File: config.mk
export PLATFORM = asap7
export DESIGN_NAME = dbg_cmd_sched
export DESIGN_NICKNAME = d
export VERILOG_FILES = /design/src/rtl/dbg_cmd_pkg.sv /design/src/rtl/dbg_cmd_sched_rr_arbiter.sv /design/src/rtl/dbg_cmd_sched.sv
export SDC_FILE = /design/constraint.sdc
export NUM_CORES = 1
export LEC_CHECK = 0
export ABC_AREA = 1
export BUFFER_PORTS_ARGS = -buffer_cell BUFx2_ASAP7_75t_R
export CORE_MARGIN = 0.75
export CORE_UTILIZATION = 45
export CORNER = BC
export DETAILED_ROUTE_END_ITERATION = 16
export GPL_TIMING_DRIVEN = 0
export HOLD_SLACK_MARGIN = 15.0
export PLACE_DENSITY_LB_ADDON = 0.05
export SYNTH_ARGS = -nofsm -noshare
export SYNTH_HDL_FRONTEND = slang
export SYNTH_SLANG_ARGS = --single-unit
File: constraint.sdc
# times in ps, capacitances in fF
create_clock -name clk -period 200 [get_ports clk]
set_input_delay 20 -clock clk [delete_from_list [all_inputs] [get_ports clk]]
set_output_delay 20 -clock clk [all_outputs]
set_load 1 [all_outputs]
File: src/rtl/dbg_cmd_pkg.sv
// Shared definitions for the debug command scheduler and the dbg_guv command decode.
package dbg_cmd_pkg;

    // Command word width carried on the dbg_guv cmd_in stream.
    localparam int CMD_WIDTH = 32;

    // Command word field layout, shared with the dbg_guv decoder.
    localparam int CMD_OP_LSB  = 0;
    localparam int CMD_OP_W    = 8;
    localparam int CMD_ARG_LSB = 8;
    localparam int CMD_ARG_W   = 24;

    // Scheduler states: IDLE arbitrates, LOCK forwards one requester's packet.
    typedef enum logic {
        IDLE = 1'b0,
        LOCK = 1'b1
    } sched_state_t;

endpackage

File: src/rtl/dbg_cmd_sched_rr_arbiter.sv
// Combinational round-robin arbiter: picks the first requesting index after the
// previously granted one, wrapping around.
module rr_arbiter #(
    parameter int NUM_REQ = 4,
    parameter int IDX_W   = $clog2(NUM_REQ)
) (
    input  logic [NUM_REQ-1:0] req_i,
    input  logic [IDX_W-1:0]   last_idx_i,
    output logic               gnt_valid_o,
    output logic [IDX_W-1:0]   gnt_idx_o
);

    logic [IDX_W-1:0] cand_idx;

    // Scan from last_idx+1 upward (modulo NUM_REQ); the first hit wins.
    always_comb begin
        gnt_valid_o = 1'b0;
        gnt_idx_o   = '0;
        cand_idx    = '0;
        for (int off = 1; off <= NUM_REQ; off++) begin
            cand_idx = IDX_W'((int'(last_idx_i) + off) % NUM_REQ);
            if (!gnt_valid_o && req_i[cand_idx]) begin
                gnt_valid_o = 1'b1;
                gnt_idx_o   = cand_idx;
            end
        end
    end

endmodule

File: src/rtl/dbg_cmd_sched.sv
// Command scheduler: merges NUM_REQ requester command streams onto a single
// registered cmd_out stream with round-robin arbitration, TLAST packet lock,
// a minimum inter-command gap and a stalled-requester timeout.
module dbg_cmd_sched
    import dbg_cmd_pkg::*;
#(
    parameter int NUM_REQ    = 4,
    parameter int CMD_WIDTH  = dbg_cmd_pkg::CMD_WIDTH,
    parameter int GAP_CYCLES = 4,
    parameter int TIMEOUT    = 256,
    parameter int CNT_WIDTH  = 16
) (
    input  logic                           clk,
    input  logic                           rst,
    input  logic [NUM_REQ*CMD_WIDTH-1:0]   req_TDATA,
    input  logic [NUM_REQ-1:0]             req_TLAST,
    input  logic [NUM_REQ-1:0]             req_TVALID,
    output logic [NUM_REQ-1:0]             req_TREADY,
    output logic [CMD_WIDTH-1:0]           cmd_out_TDATA,
    output logic                           cmd_out_TLAST,
    output logic                           cmd_out_TVALID,
    input  logic                           cmd_out_TREADY,
    output logic [$clog2(NUM_REQ)-1:0]     grant_id,
    output logic                           busy,
    output logic                           err_timeout,
    output logic [CNT_WIDTH-1:0]           issued_cnt
);

    localparam int IDX_W = $clog2(NUM_REQ);
    localparam int GAP_W = (GAP_CYCLES > 0) ? $clog2(GAP_CYCLES + 1) : 1;
    localparam int TO_W  = $clog2(TIMEOUT + 1);

    sched_state_t           state_q;
    logic [IDX_W-1:0]       grant_q;
    logic [IDX_W-1:0]       rr_ptr_q;
    logic                   out_v_q;
    logic [CMD_WIDTH-1:0]   out_data_q;
    logic                   out_last_q;
    logic [GAP_W-1:0]       gap_cnt_q;
    logic [GAP_W-1:0]       gap_cnt_d;
    logic [TO_W-1:0]        to_cnt_q;
    logic [CNT_WIDTH-1:0]   issued_cnt_q;
    logic [CNT_WIDTH-1:0]   issued_cnt_d;
    logic                   err_timeout_q;

    logic [CMD_WIDTH-1:0]   req_word [NUM_REQ];
    logic                   arb_valid;
    logic [IDX_W-1:0]       arb_idx;
    logic                   lock_ready;
    logic                   accept;
    logic                   stall;
    logic                   out_hs;

    // Unpack the flat requester bus and steer TREADY to the granted requester only.
    genvar gi;
    generate
        for (gi = 0; gi < NUM_REQ; gi++) begin : g_req
            assign req_word[gi]   = req_TDATA[gi*CMD_WIDTH +: CMD_WIDTH];
            assign req_TREADY[gi] = lock_ready && (grant_q == IDX_W'(gi));
        end
    endgenerate

    rr_arbiter #(
        .NUM_REQ (NUM_REQ),
        .IDX_W   (IDX_W)
    ) u_arb (
        .req_i       (req_TVALID),
        .last_idx_i  (rr_ptr_q),
        .gnt_valid_o (arb_valid),
        .gnt_idx_o   (arb_idx)
    );

    // Ready depends only on registered state so TREADY never waits on TVALID.
    assign lock_ready = (state_q == LOCK) && !out_v_q && (gap_cnt_q == '0);
    assign accept     = lock_ready && req_TVALID[grant_q];
    assign stall      = lock_ready && !req_TVALID[grant_q];
    assign out_hs     = out_v_q && cmd_out_TREADY;

    // Gap reload on every output handshake, saturating issued-command count.
    always_comb begin
        gap_cnt_d    = gap_cnt_q;
        issued_cnt_d = issued_cnt_q;
        if (out_hs) begin
            gap_cnt_d = GAP_W'(GAP_CYCLES);
            if (issued_cnt_q != '1) begin
                issued_cnt_d = issued_cnt_q + CNT_WIDTH'(1);
            end
        end else if (gap_cnt_q != '0) begin
            gap_cnt_d = gap_cnt_q - GAP_W'(1);
        end
    end

    // Scheduler FSM with output register, timeout counter and registered status outputs.
    always_ff @(posedge clk or posedge rst) begin
        if (rst) begin
            state_q       <= IDLE;
            grant_q       <= '0;
            rr_ptr_q      <= IDX_W'(NUM_REQ - 1);
            out_v_q       <= 1'b0;
            out_data_q    <= '0;
            out_last_q    <= 1'b0;
            gap_cnt_q     <= '0;
            to_cnt_q      <= '0;
            issued_cnt_q  <= '0;
            err_timeout_q <= 1'b0;
        end else begin
            err_timeout_q <= 1'b0;
            gap_cnt_q     <= gap_cnt_d;
            issued_cnt_q  <= issued_cnt_d;

            // Accept and handshake are mutually exclusive (accept needs out_v == 0).
            if (accept) begin
                out_v_q <= 1'b1;
            end else if (out_hs) begin
                out_v_q <= 1'b0;
            end

            unique case (state_q)
                IDLE: begin
                    if (arb_valid) begin
                        grant_q  <= arb_idx;
                        to_cnt_q <= '0;
                        state_q  <= LOCK;
                    end
                end
                LOCK: begin
                    if (accept) begin
                        out_data_q <= req_word[grant_q];
                        out_last_q <= req_TLAST[grant_q];
                        to_cnt_q   <= '0;
                        if (req_TLAST[grant_q]) begin
                            rr_ptr_q <= grant_q;
                            state_q  <= IDLE;
                        end
                    end else if (stall) begin
                        // Only genuine requester stalls count; gap/out-full waits do not.
                        if (to_cnt_q == TO_W'(TIMEOUT - 1)) begin
                            to_cnt_q      <= '0;
                            err_timeout_q <= 1'b1;
                            rr_ptr_q      <= grant_q;
                            state_q       <= IDLE;
                        end else begin
                            to_cnt_q <= to_cnt_q + TO_W'(1);
                        end
                    end
                end
                default: state_q <= IDLE;
            endcase
        end
    end

    assign cmd_out_TDATA  = out_data_q;
    assign cmd_out_TLAST  = out_last_q;
    assign cmd_out_TVALID = out_v_q;
    assign grant_id       = grant_q;
    assign busy           = (state_q != IDLE) || out_v_q;
    assign err_timeout    = err_timeout_q;
    assign issued_cnt     = issued_cnt_q;

endmodule

# Word-level counts from Yosys, hierarchy flattened
# Cells that the tools add are included.
dict set report word_totals {
  regBits 68
  elab_cells 109
  input_bits 139
  output_inout_bits 58
}
dict set report op_classes {
  add_sub_neg 7
  n_eq_ne 8
  n_bitwise 2
  n_reduce_logical 30
  n_mux 46
  n_lt_le_gt_ge 6
}
# op n
set op_table {}
lappend op_table {{binary-select mux 32 bit (select 2 bit)} 1}
lappend op_table {{2-to-1 mux 32 bit} 2}
lappend op_table {{2-to-1 mux 9 bit} 4}
lappend op_table {{2-to-1 mux 1 bit} 21}
lappend op_table {{one-hot mux 9 bit (2 select lines)} 1}
lappend op_table {{adder 16 x 1 -> 16 bit, second input constant} 1}
lappend op_table {{2-to-1 mux 2 bit} 8}
lappend op_table {{inequality test 16 bit, second input constant} 1}
lappend op_table {{< comparator 2 x 3 -> 1 bit, second input constant} 5}
lappend op_table {{binary-select mux 1 bit (select 2 bit)} 6}
lappend op_table {{logical AND 1 bit} 12}
lappend op_table {{adder 9 x 1 -> 9 bit, second input constant} 1}
lappend op_table {{equality test 9 x 8 -> 1 bit, second input constant} 1}
lappend op_table {{AND reduction 2 bit} 4}
lappend op_table {{nonzero test 2 bit} 4}
lappend op_table {{2-to-1 mux 3 bit} 2}
lappend op_table {{zero test 1 bit} 5}
lappend op_table {{adder 2 x 1 -> 2 bit, second input constant} 2}
lappend op_table {{adder 2 bit, second input constant} 2}
lappend op_table {{equality test 2 bit, second input constant} 2}
lappend op_table {{AND reduction 4 bit} 1}
lappend op_table {{>= comparator 3 bit, second input constant} 1}
lappend op_table {{zero test 3 bit} 1}
lappend op_table {{inequality test 3 x 1 -> 1 bit, second input constant} 1}
lappend op_table {{other kinds (10)} 10}

# Logic depth before layout (Yosys ltp)
# Gate-level depths: netlist (run 1).
dict set report logic_depth {
  depth_word 15
  depth_mapped 10
  depth_no_buf 9
}

# Cells and area by module
# Synthesis (run 1) repeated with hierarchy kept, for this count alone.
dict set report unflattened {
  cells_unflattened 489
  hier_area_um2 69.926
}
# module cells_each instances seq_area_each_um2 area_per_inst_um2
set by_module_without_submodules {}
lappend by_module_without_submodules {dbg_cmd_sched 436 1 25.777 64.065}
lappend by_module_without_submodules {rr_arbiter 53 1 0.000 5.861}

# Worst setup path after synthesis (run 1)
# Ideal clock, no wire load.
dict set report synth_path {
  kind {flip-flop to flip-flop}
  startpoint {reg rr_ptr_q[0]}
  endpoint {reg to_cnt_q[2]}
  path_buffers 2
  arrival_time_ps 191.0
  slack_ps -6.1
  synth_period_minus_slack_ps 206.1
  required_time_ps 184.9
  setup_time_ps 15.1
  path_stages_with_launch 10
  cell_sequence {DFFASRHQNx1 -> BUFx12f -> AND2x4 -> NOR2x2 -> NAND2x2 -> OAI21x1 -> AND2x4 -> BUFx12f -> NAND2x2 -> OAI21x1}
}
dict set report synth_between {
  elab_chain_len 15
  elab_cells_between_ends 24
  cone_classes {add/sub (4); eq/ne (1); mux (12); reduce/logical (7)}
}
# item line_no
set synth_lines {}
lappend synth_lines {{start: declaration} dbg_cmd_sched.sv:35} ;# logic [IDX_W-1:0] rr_ptr_q;
lappend synth_lines {{start signal: assignment} dbg_cmd_sched.sv:98} ;# rr_ptr_q <= IDX_W'(NUM_REQ - 1);
lappend synth_lines {{start signal: assignment} dbg_cmd_sched.sv:132} ;# rr_ptr_q <= grant_q;
lappend synth_lines {{start signal: assignment} dbg_cmd_sched.sv:140} ;# rr_ptr_q <= grant_q;
lappend synth_lines {{adder 2 x 1 -> 2 bit} dbg_cmd_sched_rr_arbiter.sv:21} ;# cand_idx = IDX_W'((int'(last_idx_i) + off) % NUM_REQ);
lappend synth_lines {{binary-select mux 1 bit (select 2 bit)} dbg_cmd_sched_rr_arbiter.sv:22} ;# if (!gnt_valid_o && req_i[cand_idx]) begin
lappend synth_lines {{2-to-1 mux 1 bit (not written as such)} dbg_cmd_sched_rr_arbiter.sv:22}
lappend synth_lines {{2-to-1 mux 1 bit} dbg_cmd_sched_rr_arbiter.sv:22}
lappend synth_lines {{zero test 1 bit} dbg_cmd_sched_rr_arbiter.sv:22}
lappend synth_lines {{logical AND 1 bit} dbg_cmd_sched_rr_arbiter.sv:22}
lappend synth_lines {{2-to-1 mux 1 bit} dbg_cmd_sched_rr_arbiter.sv:22}
lappend synth_lines {{zero test 1 bit} dbg_cmd_sched_rr_arbiter.sv:22}
lappend synth_lines {{logical AND 1 bit} dbg_cmd_sched_rr_arbiter.sv:22}
lappend synth_lines {{2-to-1 mux 1 bit} dbg_cmd_sched_rr_arbiter.sv:22}
lappend synth_lines {{zero test 1 bit} dbg_cmd_sched_rr_arbiter.sv:22}
lappend synth_lines {{logical AND 1 bit} dbg_cmd_sched_rr_arbiter.sv:22}
lappend synth_lines {{2-to-1 mux 1 bit *} dbg_cmd_sched_rr_arbiter.sv:22}
lappend synth_lines {{inequality test 2 bit (no source line) *} --}
lappend synth_lines {{AND reduction 2 bit (no source line) *} --}
lappend synth_lines {{end signal: assignment} dbg_cmd_sched.sv:143} ;# to_cnt_q <= to_cnt_q + TO_W'(1);
lappend synth_lines {{end: declaration} dbg_cmd_sched.sv:41} ;# logic [TO_W-1:0] to_cnt_q;
# Every way passes the cells marked *; elsewhere a longest branch is shown, timed or not. The select of a mux whose other input is x is not followed.
# A chain may end at the register's enable or synchronous reset.

# Worst setup path in the final report (run 1)
dict set report layout_path {
  startpoint {reg grant_q[0] (netlist: grant_id[0])}
  endpoint {reg out_data_q[7] (netlist: cmd_out_TDATA[7])}
}
dict set report layout_between {
  elab_chain_len 4
  elab_cells_between_ends 8
  cone_classes {mux (5); bitwise (1); reduce/logical (2)}
}
# item line_no
set layout_lines {}
lappend layout_lines {{start: declaration} dbg_cmd_sched.sv:34} ;# logic [IDX_W-1:0] grant_q;
lappend layout_lines {{start signal: assignment} dbg_cmd_sched.sv:121} ;# grant_q <= arb_idx;
lappend layout_lines {{binary-select mux 1 bit (select 2 bit) or NOT 2 -> 3 bit (tied branches)} {dbg_cmd_sched.sv:75, dbg_cmd_sched.sv:128}}
lappend layout_lines {{2-to-1 mux 1 bit (not written as such) or binary-select mux 32 bit (select 2 bit) (tied branches)} {dbg_cmd_sched.sv:75, dbg_cmd_sched.sv:128}}
lappend layout_lines {{logical AND 1 bit or 2-to-1 mux 32 bit (tied branches)} {dbg_cmd_sched.sv:75, dbg_cmd_sched.sv:128}}
lappend layout_lines {{AND reduction 2 bit (no source line) or 2-to-1 mux 32 bit (tied branches)} --}
lappend layout_lines {{end signal: assignment} dbg_cmd_sched.sv:128} ;# out_data_q <= req_word[grant_q];
lappend layout_lines {{end: declaration} dbg_cmd_sched.sv:37} ;# logic [CMD_WIDTH-1:0] out_data_q;
# Several ways; a longest one is shown, not always the timed one. The select of a mux whose other input is x is not followed.

==> results.toml, run 1 <==
[yosys]
sequential_fraction_of_the_synthesis_area_pct = 35.41
netlist.area_leader.share_pct = 35.41
compound_gate_portion_of_the_synthesized_area_pct = 28.32
postSynthAreaPerCell_sq_um = 0.1416
ys_types = 30
synth-main-ff-cell = "DFFASRHQNx1"
xor_xnor_cell_area_share_of_the_yosys_netlist_pct = 2.644
synth_simple_gate_area_share_pct = 23.99
synth_comb_area_leader = "compound AO/OA/AOI/OAI gates"
ys_seq_elements = 68
synth_top_area_cell = "DFFASRHQNx1"
synth_cells = 514
post_synth_instance_area_sq_um = 72.80
ys_top_cells_by_area = "DFFASRHQNx1 (35%), AOI221x1 (9.0%), AOI21x1 (7.9%)"
yosys.area_share.adder_pct = 0
synth_warnings = 1
async_flop_share_pct = 100.0

[setup_path]
critPathSlowestCell = "DFFASRHQNx1"
crit_fanout = 10
worst_path_dominant_cell_family = "buffers and inverters"
worstPathRequired_ps = 233
path_cells = "BUFx6f > BUFx6f > NAND2x1 > AOI21x1 > INVx2 > AOI21x1 > BUFx2 > NOR2x1 > AOI21x1"
number_of_buffer_and_inverter_instances_along_the_worst_setup_path = 4
start_kind = "flip-flop"
timing.setup.critical_path_class = "flip-flop to flip-flop"
crit_path_frequent_cell = "AOI21x1"
critical_path.endpoint_type = "flip-flop"
critPathArrivalTime_ps = 239
critical-path-max-stage-delay_ps = 44

[clocking]
number_of_buffers_added_by_the_clock_tree_synthesis_step = 9
cts.path.max_buffers = 2
insertion_delay_ps = 47
clkSlewWorstSetupHoldPaths_ps = 17
numClockSinks = 68
clockRootBuffer = "BUFx4"
tritoncts = "built"
htreeDepth = 3

[floorplanning]
die-area_sq_um = 202.2
area_of_the_core_sq_um = 157.6
chipWidth_microns = 14.22
floorplan.io_pins = 197
fp.dieH_microns = 14.22
initial_utilization_pct = 46.19
rows = 46

[min_path]
worst_hold_path_type = "primary input to flip-flop"

[route]
drc = 0
final_antenna_net_count = 0
wirelength_m2_microns = 725
routed-wl-m4_microns = 258
route.m3.wl_microns = 1317
wl_microns = 2485
drtPass1Iterations = 4
num_vias = 7831
detail_route.wl_per_cell_microns = 1.985
vias_per_cell = 6.255
initial_detailed_routing_violation_count = 108

[sta]
finalWorstPathRequiredPeriod_ps = 205.7
worst_slew_pin_slew_ps = 244.8
timing_hold_violations_final = 0
setup_violations = 13
pnr_worst_setup_slack_ps = -5.746
skew_ps = 3.578
hold_slack_ps = 18.05
period_utilization_post_route_pct = 102.9
unrepaired_setup_endpoints_after_global_routing = "yes"
maxSlewViolCount = 0
timing.fmax_ghz = 4.860
worst_slew_margin_rel_pct = 23.49

[final_layout]
final_nets = 1294
multiInputGateArea_sq_um = 40.59
design_area_sq_um = 123.4
num-fill-cells = 726
areaGrowthSynthToFinish_pct = 69.48
antennaDiodeCount = 0
final_core_utilization_pct = 78.28
area.sequential_sq_um = 25.78
fraction_of_layout_cells_with_a_size_suffix_above_1_pct = 58.28

[power_and_ir_drop]
vdd_drop_max_uv = 11530
power_per_cell_area_nw_per_um2 = 34800
leakage_uw = 0.06642

[placed_design]
dp_hpwl_microns = 1326
numPortBuffers = 196
placement.cell_area_sq_um = 92.71
gp_congestion = 0.5785

[flow_run]
drv.max_cap_violation_count = 0

[global_route]
globalRoute.totalOverflow = 0
grt_use_total_pct = 11.83
first_global_vias = 6572
grt_start_max_net_pins = 69
grt_first_pass_wirelength_microns = 3023

[status]
run_status = "finished, violations left"
failing_checks = "setup timing"
-- worst paths after layout --
| check | start | depth (start not counted) | slack, ps | to |
|---|---|---|---|---|
| worst max-delay path | grant_id[0] | 9 | -6 | cmd_out_TDATA[7] |
| worst min-delay path | req_TLAST[3] | 6 | 18 | state_q |
| min in group asynchronous | rst | 2 | 21 | issued_cnt[2] |
| max in group asynchronous | rst | 2 | 82 | rr_ptr_q[0] |
| worst max register to register | grant_id[0] | 9 | -6 | cmd_out_TDATA[7] |
| worst min register to register | issued_cnt[11] | 1 | 40 | issued_cnt[11] |
-- routing by layer --
| layer | vias to the layer above | global-route usage, % | share of wire [%] |
|---|---|---|---|
| M7 | - | 0 | 0.080 |
| M6 | 2 | 0 | 0.040 |
| M5 | 2 | 4.629 | 7.2 |
| M4 | 177 | 2.718 | 10 |
| M3 | 623 | 25.14 | 53 |
| M2 | 4114 | 25.02 | 29 |
| M1 | 2913 | - | - |
-- flip-flops by register name, indices dropped and copies added (netlist names) --
signal	flops
cmd_out_TDATA	32
cmd_out_TVALID	1
err_timeout	1
state_q	1
issued_cnt	16
rr_ptr_q	2
cmd_out_TLAST	1
grant_id	2
gap_cnt_q	3
to_cnt_q	9
-- where the power goes --
group / switching [uW] / total (uW) / internal, uW / leakage (uW)
Sequential: 106 / 878 / 772 / 0.00791
Combinational: 1630 / 3030 / 1400 / 0.0572
Clock: 194 / 383 / 189 / 0.00135
-- repair_timing --
action | CTS | global route
hold endpoints to repair | 37 | 32
gates cloned | 1 | 1
gates resized for setup | 26 | 20
pin swaps | 11 | 19
hold buffers | 184 | 136
setup buffers | 20 | 25
setup endpoints to repair | 60 | 58
-- layout make-up --
class,count,area share [%]
sequential,68,20.89
inverter,91,3.403
clock inverter,3,0.1891
buffer,26,2.600
tie,68,2.411
tap,92,2.174
timing repair buffer,563,34.20
clock buffer,13,1.229
multi-input combinational,328,32.90
-- through the flow --
stage	cells	setup WS, ps	setup TNS, ps	total power [uW]
detailed placement	869	-18.71	-590.2	3234
CTS	1090	-5.165	-10.20	3937
global route	1252	-9.900	-139.2	4420
floorplan	581	-6.083	-31.18	2769
global placement	869	-17.29	-569.4	3212
finish	1252	-5.746	-35.09	4293
-- worst reg2reg max path: stages, from the launching register on --
cell and delay, ps:
DFFASRHQNx1 44, BUFx6f 17, BUFx6f 13, NAND2x1 7
AOI21x1 11, INVx2 8, AOI21x1 21, BUFx2 38
NOR2x1 20, AOI21x1 14
-- cell usage after synthesis (12+ instances only) --
cell type and n:
NOR2x2 17, AO22x1 32, DFFASRHQNx1 68, AOI21x1 49, INVx1 86, AND2x2 12
AOI221x1 32, NOR2x1 65, NAND2x1 39, OAI21x1 25, NAND3x1 12, BUFx2 14
-- cells by family (layout without fill, tap and decap cells) --
logic type / after synthesis / count (layout)
AND/OR/NAND/NOR: 166 / 166
flip-flops: 68 / 68
buffers and inverters: 117 / 696
XOR/XNOR: 12 / 12
AO/OA/AOI/OAI: 150 / 150
other: 1 / 68
-- placed cells by master, fill, tap and decap left out, types with 25 or more instances in the layout --
| master | n |
|---|---|
| AOI221x1 | 32 |
| NAND2x1 | 38 |
| NOR2x1 | 59 |
| BUFx3 | 51 |
| DFFASRHQNx1 | 68 |
| TIEHIx1 | 68 |
| INVx1 | 81 |
| OAI21x1 | 25 |
| AO22x1 | 32 |
| AOI21x1 | 49 |
| BUFx2 | 518 |
No activity file was read; power rests on OpenSTA's default activity.
==> inputs of run 2 (changes only) <==
==> constraint.sdc (replaced) <==
# times in ps, capacitances in fF
create_clock -name clk -period 200 [get_ports clk]
set_input_delay 20 -clock clk [delete_from_list [all_inputs] [get_ports clk]]
set_output_delay 20 -clock clk [all_outputs]
set_load 5 [all_outputs]
==> run 2 against run 1 <==
Compared with the run above:
- the flow now finishes without violations
- clock skew is essentially flat
- combinational power is 15% higher
- sequential share of layout area decreased by 0.23 points
- first-iteration DRC count rose by 20%
- count of clock-buffer cells in the layout down 1
- wire length is 6.8% higher
- via count rose by 4.1%
==> results.toml, run 2 (synthesized netlist as in run 1, its figures left out) <==
[route]
drc = 0
num_vias = 8152
vias_per_cell = 6.506
initial_detailed_routing_violation_count = 130
drtPass1Iterations = 4
final_antenna_net_count = 0
detail_route.wl_per_cell_microns = 2.118
wl_microns = 2654

[final_layout]
largest_reg_flops = 32
final_core_utilization_pct = 79.17
final_nets = 1296
areaGrowthSynthToFinish_pct = 71.40
final_common_cell = "BUFx2"
antennaDiodeCount = 0
post_layout_cell_count = 1253
mostFrequentLayoutCells = "BUFx2 (518), INVx1 (80), DFFASRHQNx1 (68), TIEHIx1 (68), NOR2x1 (62)"
fraction_of_layout_cells_with_a_size_suffix_above_1_pct = 58.23

[global_route]
gr-usage-m3_pct = 27.37
globalRoute.totalOverflow = 0
grt_first_pass_wirelength_microns = 3215
first_global_vias = 6817
routing_usage_on_m2_pct = 26.05
grt_start_max_net_pins = 69
gr_layer_usage_m4_pct = 2.940
grt_use_total_pct = 12.63
grt-busiest-layer = "M3"

[status]
run_status = "finished clean"

[power_and_ir_drop]
power.internal_uw = 2501
power.share.switching_pct = 47.30
power.clock.fraction_pct = 8.1
power_per_cell_area_nw_per_um2 = 38040
vdd_drop_max_uv = 12120
leakage_uw = 0.06837
p_seq_share_pct = 18.4
net-switching-power_uw = 2245
power.share.combinational_pct = 73.4
totalPowerFinal_uw = 4746

[sta]
setup_violations = 0
skew_ps = 3.587
worst_slew_margin_rel_pct = 25.02
worst_slew_pin_slew_ps = 239.9
unrepaired_setup_endpoints_after_global_routing = "yes"
total_negative_setup_slacks_ps = 0
timing.fmax_ghz = 5.018
period_utilization_post_route_pct = 99.64
timing_hold_violations_final = 0
maxSlewViolCount = 0
finalWorstPathRequiredPeriod_ps = 199.3

[placed_design]
gp_congestion = 0.5762
dpl.cell_count = 869
dp_hpwl_microns = 1370
numPortBuffers = 196

[setup_path]
timing.setup.critical_path_class = "flip-flop to flip-flop"
critical-path-max-stage-delay_ps = 44
number_of_buffer_and_inverter_instances_along_the_worst_setup_path = 6
crit_fanout = 6
critPathSlowestCell = "DFFASRHQNx1"
worstPathRequired_ps = 233
path_cells = "BUFx6f > BUFx3 > NAND2x1 > AOI21x1 > INVx2 > AOI21x1 > BUFx6f > BUFx12f > BUFx12f > NOR2x2 > AOI21x1"
critical_path.endpoint_type = "flip-flop"
worst_path_dominant_cell_family = "buffers and inverters"
crit_path_frequent_cell = "AOI21x1"
start_kind = "flip-flop"
critPathArrivalTime_ps = 232

[clocking]
clockRootBuffer = "BUFx4"
clkSlewWorstSetupHoldPaths_ps = 18
tritoncts = "built"
cts.path.max_buffers = 2
htreeDepth = 3
number_of_buffers_added_by_the_clock_tree_synthesis_step = 9
insertion_delay_ps = 48
numClockSinks = 68

[min_path]
worst_hold_path_type = "primary input to flip-flop"

[floorplanning]
area_of_the_core_sq_um = 157.6
floorplan.io_pins = 197
fp.dieH_microns = 14.22
die-area_sq_um = 202.2
initial_utilization_pct = 46.19
chipWidth_microns = 14.22
rows = 46

[flow_run]
drv.max_cap_violation_count = 0
==> run 2: cell count changes in the layout (fill, tap and decap cells not counted), moves of 2 or more <==
cell / change
BUFx12f: +9
BUFx8: -3
NOR2x1: +3
NOR2x2: -3
BUFx3: -2
BUFx4f: -2
INVx2: +2
INVx3: -2
==> run 2: layer usage <==
metal  routed length [microns]  up-vias
M1                           -     2915
M2                         758     4301
M3                        1416      744
M4                         272      188
M5                         202        2
M6                           0        2
M7                           3        -
==> run 2: worst reg2reg max path: cells and delay by family, from the launching register on <==
kind | cells | stage delay, ps
flip-flops | 1 | 44
buffers and inverters | 6 | 94
AND/OR/NAND/NOR | 2 | 16
AO/OA/AOI/OAI | 3 | 31
==> run 2: power groups by stage <==
stage | clock (uW) | combinational [uW] | sequential [uW]
floorplan | 0 | 2140 | 887
global placement | 0 | 2590 | 896
detailed placement | 0 | 2610 | 898
CTS | 384 | 2980 | 869
global route | 403 | 3570 | 884
finish | 386 | 3490 | 875
==> run 2: path summary, 6_finish.rpt <==
check | startpoint | to | slack [ps] | cells past startpoint
worst max-delay path | grant_id[0] | cmd_out_TDATA[27] | 0.7 | 11
worst min-delay path | req_TVALID[3] | grant_id[1] | 18 | 6
worst max register to register | grant_id[0] | cmd_out_TDATA[27] | 0.7 | 11
worst min register to register | issued_cnt[11] | issued_cnt[11] | 41 | 1
max in group asynchronous | rst | rr_ptr_q[0] | 85 | 2
min in group asynchronous | rst | issued_cnt[2] | 21 | 2
==> run 2: area by class of cell <==
type                    count  area (sq um)
fillers                   678         32.83
clock buffers              12         1.458
well taps                  92         2.683
repair buffers            565         42.97
flip-flops and latches     68         25.78
inverters                  91         4.228
multi-input cells         328         40.55
plain buffers              26         3.907
tie cells                  68         2.974
clock inverters             3        0.2333
==> run 2: through the flow <==
step	hold slack, ps	cell area [sq um]	setup slack, ps
final	18.14	124.8	0.7223
after floorplan	24.15	75.83	-6.083
after global routing	16.65	124.8	-6.036
after detailed placement	37.04	92.80	-22.11
after CTS	-3.461	110.6	-1.928
after global placement	36.85	92.80	-18.41
==> run 2: timing repair <==
| action | 4_1_cts | 5_1_grt |
|---|---|---|
| hold buffers | 182 | 135 |
| hold endpoints to repair | 37 | 30 |
| setup endpoints to repair | 61 | 61 |
| resized for setup | 21 | 41 |
| setup buffers | 21 | 26 |
| pin swaps | 7 | 21 |
| gates cloned | 1 | 4 |
